--- src/rtl/vector_mem_sequencer.sv ---
// vector_mem_sequencer
// Serialises one LANES x 8-bit vector store or load over a byte-wide memory
// port, one lane per cycle, then pulses resp_valid for one cycle.
// Lane 1 is the most significant byte of req_data / resp_data.
// Optional feature macro: VSEQ_LANE_MASK_EN adds a per-lane enable mask
// (req_mask, bit LANES-1 = lane 1). A masked-off lane still takes its cycle
// but issues no access, and loads return 0x00 for it.
//
// Handshake: a request is taken on a rising edge where req_valid and
// req_ready are both high; req_ready is high only in IDLE, and requests
// presented while it is low are dropped, not queued. resp_valid is a
// single-cycle pulse with no back-pressure.
module vector_mem_sequencer #(
  parameter int ADDR_W = 12,
  parameter int LANES  = 16
) (
  input  logic                 clk,
  input  logic                 rst,
  input  logic                 req_valid,
  output logic                 req_ready,
  input  logic                 req_write,
  input  logic [ADDR_W-1:0]    req_base,
  input  logic [8*LANES-1:0]   req_data,
`ifdef VSEQ_LANE_MASK_EN
  input  logic [LANES-1:0]     req_mask,
`endif
  output logic                 mem_en,
  output logic                 mem_we,
  output logic [ADDR_W-1:0]    mem_addr,
  output logic [7:0]           mem_wdata,
  input  logic [7:0]           mem_rdata,
  output logic                 resp_valid,
  output logic [8*LANES-1:0]   resp_data,
  output logic                 busy,
  output logic [2:0]           dbg_state
);

  localparam int IDX_W = $clog2(LANES);
  localparam logic [IDX_W-1:0] LAST = IDX_W'(LANES - 1);

  typedef enum logic [2:0] {
    S_IDLE  = 3'd0,
    S_STORE = 3'd1,
    S_LOAD  = 3'd2,
    S_DRAIN = 3'd3,
    S_RESP  = 3'd4
  } state_t;

  state_t             state;
  logic [IDX_W-1:0]   i;
  logic [IDX_W-1:0]   i_nxt;
  logic [IDX_W-1:0]   i_prev;
  logic [ADDR_W-1:0]  base_q;
  logic [8*LANES-1:0] data_q;
  logic [8*LANES-1:0] load_buf;
  logic [LANES-1:0]   mask_q;
  logic [LANES-1:0]   mask_in;

`ifdef VSEQ_LANE_MASK_EN
  assign mask_in = req_mask;
`else
  assign mask_in = '1;
`endif

  assign i_nxt     = i + IDX_W'(1);
  assign i_prev    = i - IDX_W'(1);
  assign req_ready = (state == S_IDLE);
  assign busy      = (state != S_IDLE);
  assign dbg_state = state;

  // Bit position of a 0-based lane index (lane 1 sits in the top slot).
  function automatic logic [IDX_W-1:0] lane_pos(input logic [IDX_W-1:0] idx);
    return LAST - idx;
  endfunction

  function automatic logic [7:0] lane_byte(input logic [8*LANES-1:0] v,
                                           input logic [IDX_W-1:0]   idx);
    return v[{lane_pos(idx), 3'b000} +: 8];
  endfunction

  function automatic logic lane_on(input logic [LANES-1:0] m,
                                   input logic [IDX_W-1:0] idx);
    return m[lane_pos(idx)];
  endfunction

  // Address wraps naturally at 2^ADDR_W because the sum keeps ADDR_W bits.
  function automatic logic [ADDR_W-1:0] lane_addr(input logic [ADDR_W-1:0] b,
                                                  input logic [IDX_W-1:0]  idx);
    return b + ADDR_W'(idx);
  endfunction

  // Sequencer FSM: all memory-port and response outputs are registered here,
  // so the access for lane i appears the cycle after it is scheduled.
  always_ff @(posedge clk) begin
    if (rst) begin
      state      <= S_IDLE;
      i          <= '0;
      base_q     <= '0;
      data_q     <= '0;
      load_buf   <= '0;
      mask_q     <= '1;
      mem_en     <= 1'b0;
      mem_we     <= 1'b0;
      mem_addr   <= '0;
      mem_wdata  <= '0;
      resp_valid <= 1'b0;
      resp_data  <= '0;
    end else begin
      resp_valid <= 1'b0;
      case (state)
        S_IDLE: begin
          if (req_valid) begin
            base_q    <= req_base;
            data_q    <= req_data;
            mask_q    <= mask_in;
            load_buf  <= '0;
            i         <= '0;
            mem_en    <= lane_on(mask_in, '0);
            mem_we    <= req_write;
            mem_addr  <= req_base;
            mem_wdata <= lane_byte(req_data, '0);
            state     <= req_write ? S_STORE : S_LOAD;
          end
        end
        S_STORE, S_LOAD: begin
          // Read data for lane i-1 arrives one cycle after its strobe.
          if (state == S_LOAD && i != '0) begin
            load_buf[{lane_pos(i_prev), 3'b000} +: 8] <=
              lane_on(mask_q, i_prev) ? mem_rdata : 8'h00;
          end
          if (i == LAST) begin
            mem_en <= 1'b0;
            mem_we <= 1'b0;
            if (state == S_STORE) begin
              resp_valid <= 1'b1;
              state      <= S_RESP;
            end else begin
              state <= S_DRAIN;
            end
          end else begin
            i         <= i_nxt;
            mem_en    <= lane_on(mask_q, i_nxt);
            mem_addr  <= lane_addr(base_q, i_nxt);
            mem_wdata <= lane_byte(data_q, i_nxt);
          end
        end
        S_DRAIN: begin
          // Last lane's read data is merged straight into the response.
          resp_data  <= {load_buf[8*LANES-1:8],
                         lane_on(mask_q, LAST) ? mem_rdata : 8'h00};
          resp_valid <= 1'b1;
          state      <= S_RESP;
        end
        S_RESP: begin
          i     <= '0;
          state <= S_IDLE;
        end
        default: state <= S_IDLE;
      endcase
    end
  end

endmodule

--- config.mk ---
export PLATFORM = ihp-sg13g2
export DESIGN_NAME = vector_mem_sequencer
export DESIGN_NICKNAME = d
export VERILOG_FILES = /design/src/rtl/vector_mem_sequencer.sv
export SDC_FILE = /design/constraint.sdc
export NUM_CORES = 1
export LEC_CHECK = 0
export ABC_AREA = 1
export ABC_CLOCK_PERIOD_IN_PS = 2500
export CAP_MARGIN = 5
export CORE_UTILIZATION = 55
export CTS_BUF_LIST = sg13g2_buf_8
export CTS_CLUSTER_SIZE = 5
export DETAILED_ROUTE_END_ITERATION = 6
export DONT_BUFFER_PORTS = 1
export PLACE_DENSITY = 0.83
export SETUP_SLACK_MARGIN = 0.2
export SLEW_MARGIN = 30
export SYNTH_ARGS = -nofsm -noshare
export SYNTH_HDL_FRONTEND = slang
export SYNTH_SLANG_ARGS = --single-unit
--- constraint.sdc ---
create_clock -name clk -period 2.5 [get_ports clk]
set_input_delay 0.25 -clock clk [delete_from_list [all_inputs] [get_ports clk]]
set_output_delay 0.25 -clock clk [all_outputs]
set_load 0.03 [all_outputs]
== Yosys cells after proc, flatten, opt, wreduce, memory -nomap -nowiden ==
Memory sizes are Yosys's and may differ from the RTL's.
Cells that the tools add are included.

* Eq/ne operators: 9
* Shift-type cells: 3
* $add $sub $neg: 6
* Reduce and logical (&&, ||, !) cells: 14
* Muxes and demuxes: 30
* Order comparisons: 2

{| class="wikitable"
|+ Operator list
! operator !! number
|-
| 128-bit 2-to-1 mux || 2
|-
| 128-bit one-hot mux with 2 select lines || 1
|-
| 128-bit bitwise mux || 1
|-
| 8-bit by 9-bit variable shift with 128-bit output, first input constant || 1
|-
| 128-bit by 8-bit indexed part select with 8-bit output || 1
|-
| 8-bit by 9-bit indexed part select with 128-bit output || 1
|-
| 12-bit 2-to-1 mux || 2
|-
| 8-bit 2-to-1 mux || 3
|-
| 12-bit one-hot mux with 2 select lines || 1
|-
| 8-bit one-hot mux with 2 select lines || 1
|-
| 12-bit by 4-bit adder with 12-bit output || 1
|-
| 4-bit one-hot mux with 3 select lines || 1
|-
| 3-bit AND reduction || 4
|-
| 4-bit by 5-bit < comparator with 1-bit output, second input constant || 2
|-
| 3-bit 2-to-1 mux || 3
|-
| 7-bit negation with 9-bit output || 1
|-
| 3-bit one-hot mux with 3 select lines || 1
|-
| 1-bit 2-to-1 mux || 8
|-
| 4-bit 2-to-1 mux || 2
|-
| 2-bit inequality test, second input constant || 4
|-
| 4-bit subtractor, first input constant || 2
|-
| 3-bit by 2-bit equality test with 1-bit output, second input constant || 2
|-
| 1-bit one-hot mux with 2 select lines || 3
|-
| 2-bit AND reduction || 3
|-
| other kinds (12) || 13
|}

* Word-level logic and storage cells: 77
* Memories: 2
* Flip-flop bits (word level): 426
* Memory bits (read-only): 32

{| class="wikitable"
|+ Memories
! name !! depth !! bits a word !! rd ports !! clocked after memory_dff !! wr ports !! RTL line !! RTL
|-
| (no name shown) || 16 || 1 || 1 || 0 || 0 || 83 || <nowiki>return m[lane_pos(idx)];</nowiki>
|-
| (no name shown) || 16 || 1 || 1 || 0 || 0 || 83 ||
|}

== Depth between registers and ports, before layout ==
Gate-level depths: netlist of run 1.

* Depth in word-level cells: 9
* Depth in mapped cells: 18
* Mapped depth without buffers: 15

== Worst setup path after synthesis of run 1 ==
No wires, ideal clock.

* Kind: flip-flop to flip-flop
* Start point: reg i[2]
* End point: reg mem_addr[10]
* Period minus slack after synthesis: 1686 ps
* Arrival time: 1559 ps
* Stages on the path, launching flop included: 18
* Slack: 814 ps
* Path buffers: 4
* Library setup time: 127 ps
* Cells stage by stage: dfrbpq_1 -> buf_16 -> nand3_1 -> buf_8 -> inv_4 -> nand2_2 -> nand2_2 -> buf_8 -> xnor2_1 -> nand2_2 -> nand2_2 -> nand4_1 -> buf_4 -> nor3_2 -> nand2_2 -> xnor2_1 -> o21ai_1 -> a21oi_1

* Cells in the longest elaborated chain, start to end: 4
* Elaborated cells on any way between the ends: 7
* Those cells by class: add/sub: 2; eq/ne: 2; mux: 2; reduce/logical: 1

{| class="wikitable"
|+ RTL lines
! element !! RTL line !! RTL
|-
| start: declaration || 50 || <nowiki>logic [IDX_W-1:0] i;</nowiki>
|-
| start signal: assignment || 141 || <nowiki>i <= i_nxt;</nowiki>
|-
| 4-bit by 1-bit adder with 4-bit output || 65 || <nowiki>assign i_nxt = i + IDX_W'(1);</nowiki>
|-
| 12-bit by 4-bit adder with 12-bit output || 89 || <nowiki>return b + ADDR_W'(idx);</nowiki>
|-
| 12-bit 2-to-1 mux || 131 || <nowiki>if (i == LAST) begin</nowiki>
|-
| 12-bit one-hot mux with 2 select lines || 110 || <nowiki>case (state)</nowiki>
|-
| end signal: assignment || 120 || <nowiki>mem_addr <= req_base;</nowiki>
|-
| end signal: assignment || 143 || <nowiki>mem_addr <= lane_addr(base_q, i_nxt);</nowiki>
|-
| end: declaration || 29 || <nowiki>output logic [ADDR_W-1:0] mem_addr,</nowiki>
|}

Parallel ways exist; a longest one is shown, timed or not. The select of a mux whose other input is x is not followed.
A chain may end at the register's enable or synchronous reset.

== Worst setup path in the final report of run 1 ==
* Start point: reg state[0] (netlist: dbg_state[0])
* End point: reg data_q[53]

* Cells in the longest elaborated chain, start to end: 2

{| class="wikitable"
|+ RTL lines
! element !! RTL line !! RTL
|-
| start: declaration || 49 || <nowiki>state_t state;</nowiki>
|-
| start signal: assignment || 122 || <nowiki>state <= req_write ? S_STORE : S_LOAD;</nowiki>
|-
| 3-bit logical NOT || 110 ||
|-
| 2-bit AND reduction (no source line) || n/a ||
|-
| end signal: assignment || 114 || <nowiki>data_q <= req_data;</nowiki>
|-
| end: declaration || 54 || <nowiki>logic [8*LANES-1:0] data_q;</nowiki>
|}

No other way between the ends.

==> impl_metrics.ini, run 1 <==
[outcome]
status = finished with violations
violations = max-fanout violations

[clock_tree]
clock_sinks = 418
cts_buffers = 101
clk_latency_ps = 350
ctsRootBufferMaster = buf_8
cts_buffer_depth = 3
clk_pin_slew_ps = 30
htree_levels = 4
cts_tree = done

[timing]
finalHoldViolations = 0
min_period_ps = 2160
worst_slack_ps = 343
finalSetupViolations = 0
period_share_pct = 86.3
maxSlewViolCount = 0
tns_ps = 0
skew_ps = 14.8
rsz0062_at_grt = no
worst_slew_margin_rel_pct = 76.6
max_freq_ghz = 0.464
worst_slew_pin_slew_ps = 586
drv_fanout = 1

[worst_setup_path]
startpoint_type = flip-flop
cpMostUsedCell = buf_1
worst-endpoint-required_ps = 2710
cp_slowest_cell = dfrbpq_1
crit_arrival_ps = 2370
cp_cell_sequence = nor2_1 -> nand2_1 -> nor2_2 -> buf_1 -> buf_1 -> buf_1 -> buf_1 -> buf_1 -> buf_2 -> o21ai_1 -> a21oi_1
critPathMaxStageDelay_ps = 300
end_kind = flip-flop
crit_type = flip-flop to flip-flop
cp_max_fo = 8

[global_routing]
grt_overflow = 0
track_usage_pct = 12.7
grt_pass1_wl_um = 122000
grt_pass1_vias = 16500
antenna_found_initial = 0
grt_max_degree = 29

[power_and_ir_drop]
switchingPower_uw = 6460
switching_share_pct = 28.8
power_density_mw_per_mm2 = 528
power_frac_seq_pct = 54.5
internal_power_uw = 16000
power.leakage_uw = 1.56
p_comb_share_pct = 21.9
clockPowerShare_pct = 23.5
vdd_drop_max_v = 0.00754

[drt]
antenna_left = 0
wirelength_um = 83500
drtIter0Drc = 1501
drc = 0
routed_via_density = 6.23
vias = 17700
wl_per_cell_um = 29.4
firstDrtPassIters = 5

[cells_and_area]
regArea_mm2 = 0.0205
diodes = 0
fillCellCount = 2746
drive_above_1_share_pct = 5.28
final_nets = 2981
area_delta_synth_final_pct = 21.4
multi_input_area_mm2 = 0.0111
final_area_mm2 = 0.0424

[place]
hpwl_um = 60100
dpl_cell_area_mm2 = 0.0382
io_buffers = 0
place_ws_ps = 302
place.gp.congestion = 0.590

[floorplanning]
io_pins = 308
die_area_mm2 = 0.0825
die_x_um = 287
core-area_mm2 = 0.0627
start_util_pct = 55.7
taps = 0
fp.dieH_um = 287
fp-row-count = 66

[yosys]
synth_cell_types = 28
yosysSeqAreaShare_pct = 58.5
synth_area_mm2 = 0.0350
synth.avg_cell_area_um2 = 16.3
synth_top_area_share_pct = 58.5
yosysWarnings = 1
synthTopCellsByArea = dfrbpq_1 (59%), a21oi_1 (11%), o21ai_1 (10%), inv_1 (4.6%), buf_1 (3.3%)
synth_area_leader_cell = dfrbpq_1
ys_ff_latch = 418
syn_inst = 2146

[job]
drv_cap = 0

[hold_path]
hp-class = input port to flip-flop
==> timing repair <==
| action | CTS | global route |
|---|---|---|
| setup buffers | 0 | 5 |
| hold endpoints to repair | 99 | 15 |
| endpoints found under the setup margin | 0 | 24 |
| hold buffers | 76 | 15 |
| resized for setup | 0 | 4 |
==> cells in the final DEF (no fill, tap or decap), types with 10 or more instances in the layout <==
cell and instances:
inv_1 294, inv_2 10, dfrbpq_1 418, tiehi 418, nand2_1 74, buf_8 114
dlygate4sd3_1 91, nand3_1 73, nor2_1 68, buf_1 259, a22oi_1 79, o21ai_1 384
nor3_1 98, nand2_2 12, a21oi_1 410
==> critical path: cells and delay by family (launching register included) <==
| family | cells | cell delay (ps) |
|---|---|---|
| buf+inv | 6 | 1090 |
| compound gates | 2 | 190 |
| flops | 1 | 300 |
| simple gates | 3 | 440 |
==> cell type report <==
type	count	area share [%]
clock buffers	113	6.28
clock inverters	1	0.0171
inverters	305	3.98
multi-input cells	1226	26.2
flip-flops and latches	418	48.2
tie cells	418	7.15
repair buffers	359	8.16
==> registers in the layout, summed over array words and instances (netlist names) <==
name	count
mem_we	1
mem_wdata	8
dbg_state	3
resp_data	128
i	4
data_q	128
base_q	12
mem_en	1
load_buf	120
mem_addr	12
resp_valid	1
==> cell families after synthesis <==
logic type | after synthesis | synth area share (%)
AOI/OAI and AO/OA | 879 | 23.3
and+or+nand+nor | 341 | 8.22
xor gates and xnor gates | 6 | 0.249
buffers and inverters | 501 | 9.69
DFF | 418 | 58.5
other | 1 | 0.0208
==> power groups by stage <==
stage / clock [µW] / sequential [µW] / combinational [µW]
6_report: 5270 / 12200 / 4920
5_1_grt: 5570 / 12300 / 5460
4_1_cts: 5270 / 12200 / 4740
3_5_place_dp: 0 / 12300 / 4610
3_3_place_gp: 0 / 12300 / 4390
2_1_floorplan: 0 / 12000 / 3530
==> stage by stage <==
stage	instances	utilization [%]	power (µW)	hold slack, ps
2_1_floorplan	2563	-	15500	266
3_3_place_gp	2621	60.8	16600	275
3_5_place_dp	2621	60.8	16900	282
4_1_cts	2811	67.1	22200	0.0683
5_1_grt	2840	67.6	23400	0.259
6_report	2840	67.6	22400	28.0
==> metal layers <==
metal | share of wire, % | GRT usage, % | vias up | wire (µm)
Metal5 | 0.22 | 0 | - | 180
Metal4 | 8.8 | 1.15 | 24 | 7350
Metal3 | 41 | 18.7 | 987 | 34200
Metal2 | 50 | 32.6 | 8130 | 41700
Metal1 | - | - | 8549 | -
==> worst paths after layout <==
path / startpoint / to / slack, ps / cells past startpoint
worst max-delay path: dbg_state[0] / data_q[53] / 340 / 11
worst min-delay path: req_data[77] / data_q[77] / 30 / 2
worst max register to register: dbg_state[0] / data_q[53] / 340 / 11
worst min register to register: load_buf[37] / resp_data[37] / 290 / 2
==> cells in the mapped netlist, drive strengths merged <==
library cell	n
o21ai	384
nand2b	4
a21o	4
nand2	86
xnor2	5
nor3	99
nor4	2
xor2	1
or3	1
tiehi	1
inv	305
a22oi	79
buf	196
dfrbpq	418
nand3	73
nor2	69
nor2b	2
nand4	5
a21oi	412
(Power assumes the default switching activity.)
==> run 2, diff against run 1 <==
--- a/config.mk
+++ b/config.mk
@@ -14,6 +14,8 @@
 export DETAILED_ROUTE_END_ITERATION = 6
 export DONT_BUFFER_PORTS = 1
 export PLACE_DENSITY = 0.83
+export RECOVER_POWER = 100
+export REMOVE_ABC_BUFFERS = 1
 export SETUP_SLACK_MARGIN = 0.2
 export SLEW_MARGIN = 30
 export SYNTH_ARGS = -nofsm -noshare
==> run 2 against run 1 <==
  * The run still ends with max-fanout violations unresolved
  * Clock power about the same
  * Clock-buffer cell count is the same
  * Non-clock buffer count is 25 higher
  * Total power rose by 0.17%
  * Sequential share of layout area down 0.48 points
  * Final cell count is 0.99% higher
  * Maximum frequency is 6.5% lower
  * Register-to-register slack got worse by 150 ps
  * Critical path depth did not move
  * Clock skew down 1.6 ps
  * Worst setup slack worse by 150 ps
  * Sequential cell count stayed put
  * Critical endpoint is now data_q[118]
==> impl_metrics.ini, run 2 (synthesis results as in run 1) <==
[outcome]
status = finished with violations
violations = max-fanout violations

[clock_tree]
clock_sinks = 418
cts_buffers = 101
ctsRootBufferMaster = buf_8
clk_latency_ps = 360
cts_buffer_depth = 3
clk_pin_slew_ps = 30
htree_levels = 4
cts_tree = done

[drt]
wl_per_cell_um = 29.4
routed_via_density = 6.25
vias = 17900
drc = 0
antenna_left = 0
drtIter0Drc = 1538
firstDrtPassIters = 5
wirelength_um = 84400

[floorplanning]
fp.dieH_um = 287
die_area_mm2 = 0.0825
die_x_um = 287
core-area_mm2 = 0.0627
taps = 0
io_pins = 308
start_util_pct = 55.7
fp-row-count = 66

[place]
hpwl_um = 59000
place_ws_ps = 366
io_buffers = 0
dp.cells = 2621
place.gp.congestion = 0.554

[timing]
finalHoldViolations = 0
worst_slack_ps = 193
maxSlewViolCount = 0
drv_fanout = 1
skew_ps = 13.2
worst_slew_margin_rel_pct = 78.3
worst_slew_pin_slew_ps = 543
min_period_ps = 2310
rsz0062_at_grt = no
period_share_pct = 92.3
finalSetupViolations = 0
max_freq_ghz = 0.433

[cells_and_area]
regArea_mm2 = 0.0205
final_cell_mix = dfrbpq_1 (418), tiehi (418), a21oi_1 (411)
fin_util_pct = 68.3
instances_no_fill = 2868
final_nets = 3006
reg.largest.list = data_q (128), resp_data (128), load_buf (120)
fillCellCount = 2767
area_delta_synth_final_pct = 22.6
drive_above_1_share_pct = 4.96
multi_input_area_mm2 = 0.0111

[hold_path]
worstHoldPathCells = 2
holdPathEnd = data_q[99]
hp-class = input port to flip-flop
min_from = req_data[99]

[global_routing]
grt_overflow = 0
grt_pass1_wl_um = 124000
track_usage_pct = 12.9
antenna_found_initial = 0
grt_max_degree = 21
grt_pass1_vias = 17000

[job]
drv_cap = 0

[worst_setup_path]
timing.rr.end = data_q[118]
worstReg2RegStart = dbg_state[0]
crit_arrival_ps = 2510
rr_worst_depth = 11
cp_max_fo = 8
crit_type = flip-flop to flip-flop
startpoint_type = flip-flop
r2r_slack_ps = 190
worst-endpoint-required_ps = 2710
end_kind = flip-flop

[power_and_ir_drop]
vdd_drop_max_v = 0.00859
power_density_mw_per_mm2 = 524
power.leakage_uw = 1.54
==> run 2: what timing repair did <==
action | 4_1_cts | 5_1_grt
endpoints found under the hold margin | 115 | 14
hold buffers | 106 | 14
resized for setup | 0 | 2
setup endpoints to repair | 0 | 13
setup buffers | 0 | 1
==> run 2: area by class of cell <==
class / count / area share, %
sequential: 418 / 47.8
multi-input combinational: 1226 / 25.9
timing repair buffer: 384 / 9.08
tie: 418 / 7.08
clock buffer: 113 / 6.22
inverter: 305 / 3.92
antenna: 3 / 0.0381
clock inverter: 1 / 0.0169
==> run 2: power by group <==
part / switching [µW] / internal [µW]
combinational: 3490 / 1470
clock: 1980 / 3300
sequential: 1030 / 11200
total: 6500 / 16000
==> run 2: worst max-delay path by stage <==
stage                       startpoint           end  slack (ps)  cells after the start
after global routing      dbg_state[0]   data_q[118]          70                     11
after global placement    dbg_state[0]    data_q[11]         480                     11
after CTS                         i[1]  mem_addr[11]         330                     13
after floorplan           dbg_state[0]  mem_addr[11]       -5210                     11
after detailed placement  dbg_state[0]    data_q[27]         370                     11
final                     dbg_state[0]   data_q[118]         190                     11
==> run 2: stage by stage <==
step,hold slack [ps],TNS (ps),total power (µW),instance area (µm²)
floorplan,268,-1764720,15400,36300
global placement,274,0,16700,38200
detailed placement,275,0,16900,38200
CTS,0.289,0,22200,42600
global route,0.357,0,23400,42900
finish,31.7,0,22500,42900
==> run 2: routing by layer <==
metal   wire [µm]  track usage (%)
Metal2      41800             32.4
Metal3      34900             19.0
Metal4       7590             1.67
Metal5         92                0
==> run 2: critical path: stages, from the launching register on <==
cell      delay (ps)
dfrbpq_1         290
nor2_1           170
nand2_1          100
nor2_1           210
buf_1            220
buf_1            180
buf_1            170
buf_1            200
buf_1            200
buf_1            180
o21ai_1           90
a21oi_1          140
==> run 3, diff against run 2 <==
==> constraint.sdc (replaced) <==
create_clock -name clk -period 2.5 [get_ports clk]
set_input_delay 0.25 -clock clk [delete_from_list [all_inputs] [get_ports clk]]
set_output_delay 0.25 -clock clk [all_outputs]
set_load 0.1 [all_outputs]
==> run 3 against run 2 <==
  * The flow still finishes with violations (max-fanout violations)
  * Hold slack got worse by 0.85 ps
  * Sequential share of layout area hardly changed
  * Total power grew 5.4%
  * Clock skew down 1.4 ps
  * Register-to-register slack improved by 150 ps
  * Sequential power rose by 8%
  * Via count grew 1.2%
  * First-iteration DRC count increased by 14%
  * Core utilization about the same
  * Combinational power is 4% higher
  * Clock-buffer cell count is the same
  * Critical path type unchanged
  * Largest cell class unchanged
  * Largest power group unchanged
  * Highest routed layer unchanged
==> impl_metrics.ini, run 3 (synthesis results as in run 1) <==
[drt]
drtIter0Drc = 1751
antenna_left = 0
routed_via_density = 6.31
wirelength_um = 86900
drc = 0
wl_per_cell_um = 30.2
firstDrtPassIters = 5
vias = 18100

[worst_setup_path]
crit_end = mem_addr[10]
critPathMaxStageDelay_ps = 250
path_buf_inv = 2
worst-endpoint-required_ps = 2720
timing.rr.end = mem_addr[10]
cp.depth = 14
cp_max_fo = 7
crit_arrival_ps = 2370
worstReg2RegStart = i[0]
cpMostUsedCell = nand2_2
rr_worst_depth = 14
cp_cell_sequence = buf_1 -> xnor2_1 -> nor2_1 -> a21oi_2 -> o21ai_1 -> nand2_2 -> nand2_2 -> nand4_1 -> nor3_1 -> buf_8 -> nand2_2 -> xnor2_1 -> o21ai_1 -> a21oi_1
crit_type = flip-flop to flip-flop
startpoint_type = flip-flop
crit_start = i[0]
critPathTopFamily = simple AND/OR/NAND/NOR gates
end_kind = flip-flop
r2r_slack_ps = 340
cp_slowest_cell = nor3_1

[timing]
whs_ps = 30.8
period_share_pct = 86.3
worst_slew_margin_rel_pct = 77.0
maxSlewViolCount = 0
max_freq_ghz = 0.463
drv_fanout = 1
tns_ps = 0
skew_ps = 11.9
finalSetupViolations = 0
min_period_ps = 2160
finalHoldViolations = 0
worst_slew_pin_slew_ps = 578
rsz0062_at_grt = no

[floorplanning]
taps = 0
fp.dieH_um = 287
die_x_um = 287
start_util_pct = 55.7
core-area_mm2 = 0.0627
die_area_mm2 = 0.0825
io_pins = 308
fp-row-count = 66

[clock_tree]
clk_pin_slew_ps = 30
clk_latency_ps = 350
cts_buffer_depth = 3
clock_sinks = 418
cts_tree = done
cts_buffers = 101
ctsRootBufferMaster = buf_8
htree_levels = 4

[place]
place.gp.congestion = 0.569
hpwl_um = 59500
io_buffers = 0
dp.cells = 2625
dpl_cell_area_mm2 = 0.0382

[hold_path]
hp-class = input port to flip-flop

[global_routing]
grt_pass1_vias = 16900
track_usage_pct = 13.0
grt_max_degree = 21
grt_pass1_wl_um = 125000
antenna_found_initial = 1
grt_overflow = 0

[cells_and_area]
fin_util_pct = 68.3
area_delta_synth_final_pct = 22.5
final_area_mm2 = 0.0429
final_cell_mix = dfrbpq_1 (418), tiehi (418), a21oi_1 (410)
drive_above_1_share_pct = 5.10
final_nets = 3006
instances_no_fill = 2873
reg.largest.list = data_q (128), resp_data (128), load_buf (120)
fillCellCount = 2806

[power_and_ir_drop]
power_density_mw_per_mm2 = 552
power.leakage_uw = 1.53
vdd_drop_max_v = 0.0222

[job]
drv_cap = 0

[outcome]
status = finished with violations
violations = max-fanout violations
-- run 3: cell count changes in the layout (fill, tap and decap cells not counted), sizes merged --
| cell | delta |
|---|---|
| buf | +6 |
| dlygate4sd3 | -6 |
| antennanp | +5 |
-- run 3: worst reg2reg max path: stages, from the launching register on --
cell and delay, ps:
dfrbpq_1 200, buf_1 170, xnor2_1 150, nor2_1 120, a21oi_2 60, o21ai_1 190
nand2_2 100, nand2_2 50, nand4_1 240, nor3_1 250, buf_8 140, nand2_2 40
xnor2_1 100, o21ai_1 110, a21oi_1 80
-- run 3: where the power goes --
part | switching (µW) | internal, µW
combinational | 3660 | 1480
clock | 1970 | 3300
sequential | 2050 | 11200
-- run 3: how the worst min path moves through the flow --
stage,start,endpoint,depth (start not counted)
final,req_data[97],data_q[97],2
after global routing,req_data[68],data_q[68],2
after CTS,req_data[63],data_q[63],2
after detailed placement,load_buf[68],resp_data[68],2
after global placement,load_buf[61],resp_data[61],2
after floorplan,load_buf[64],resp_data[64],2
-- run 3: cell type report --
cell class              count  area [µm²]  share of cell area, %
diodes                      8        43.5                  0.102
clock buffers             113        2670                   6.22
clock inverters             1        7.26                 0.0169
inverters                 305        1670                   3.90
multi-input cells        1226       11100                   25.9
flip-flops and latches    418       20500                   47.8
tie cells                 418        3030                   7.08
repair buffers            384        3860                   9.00
-- run 3: metrics by stage --
stage               setup slack, ps  total power, µW
floorplan                     -5900            16500
global placement                492            17800
detailed placement              342            18100
CTS                             315            23400
global route                    161            24600
finish                          342            23700
-- run 3: layer usage --
| metal | vias to the layer above | routed length, µm | track usage [%] |
|---|---|---|---|
| Metal3 | 1042 | 35500 | 19.2 |
| Metal2 | 8462 | 43300 | 33.2 |
| Metal1 | 8617 | - | - |
| Metal5 | - | 196 | 0 |
| Metal4 | 18 | 7860 | 1.11 |
-- run 3: timing repair --
| item | CTS | global route |
|---|---|---|
| hold endpoints to repair | 110 | 12 |
| hold buffers | 102 | 12 |
| gates resized for setup | 0 | 1 |
| setup buffers | 0 | 5 |
| endpoints found under the setup margin | 0 | 16 |
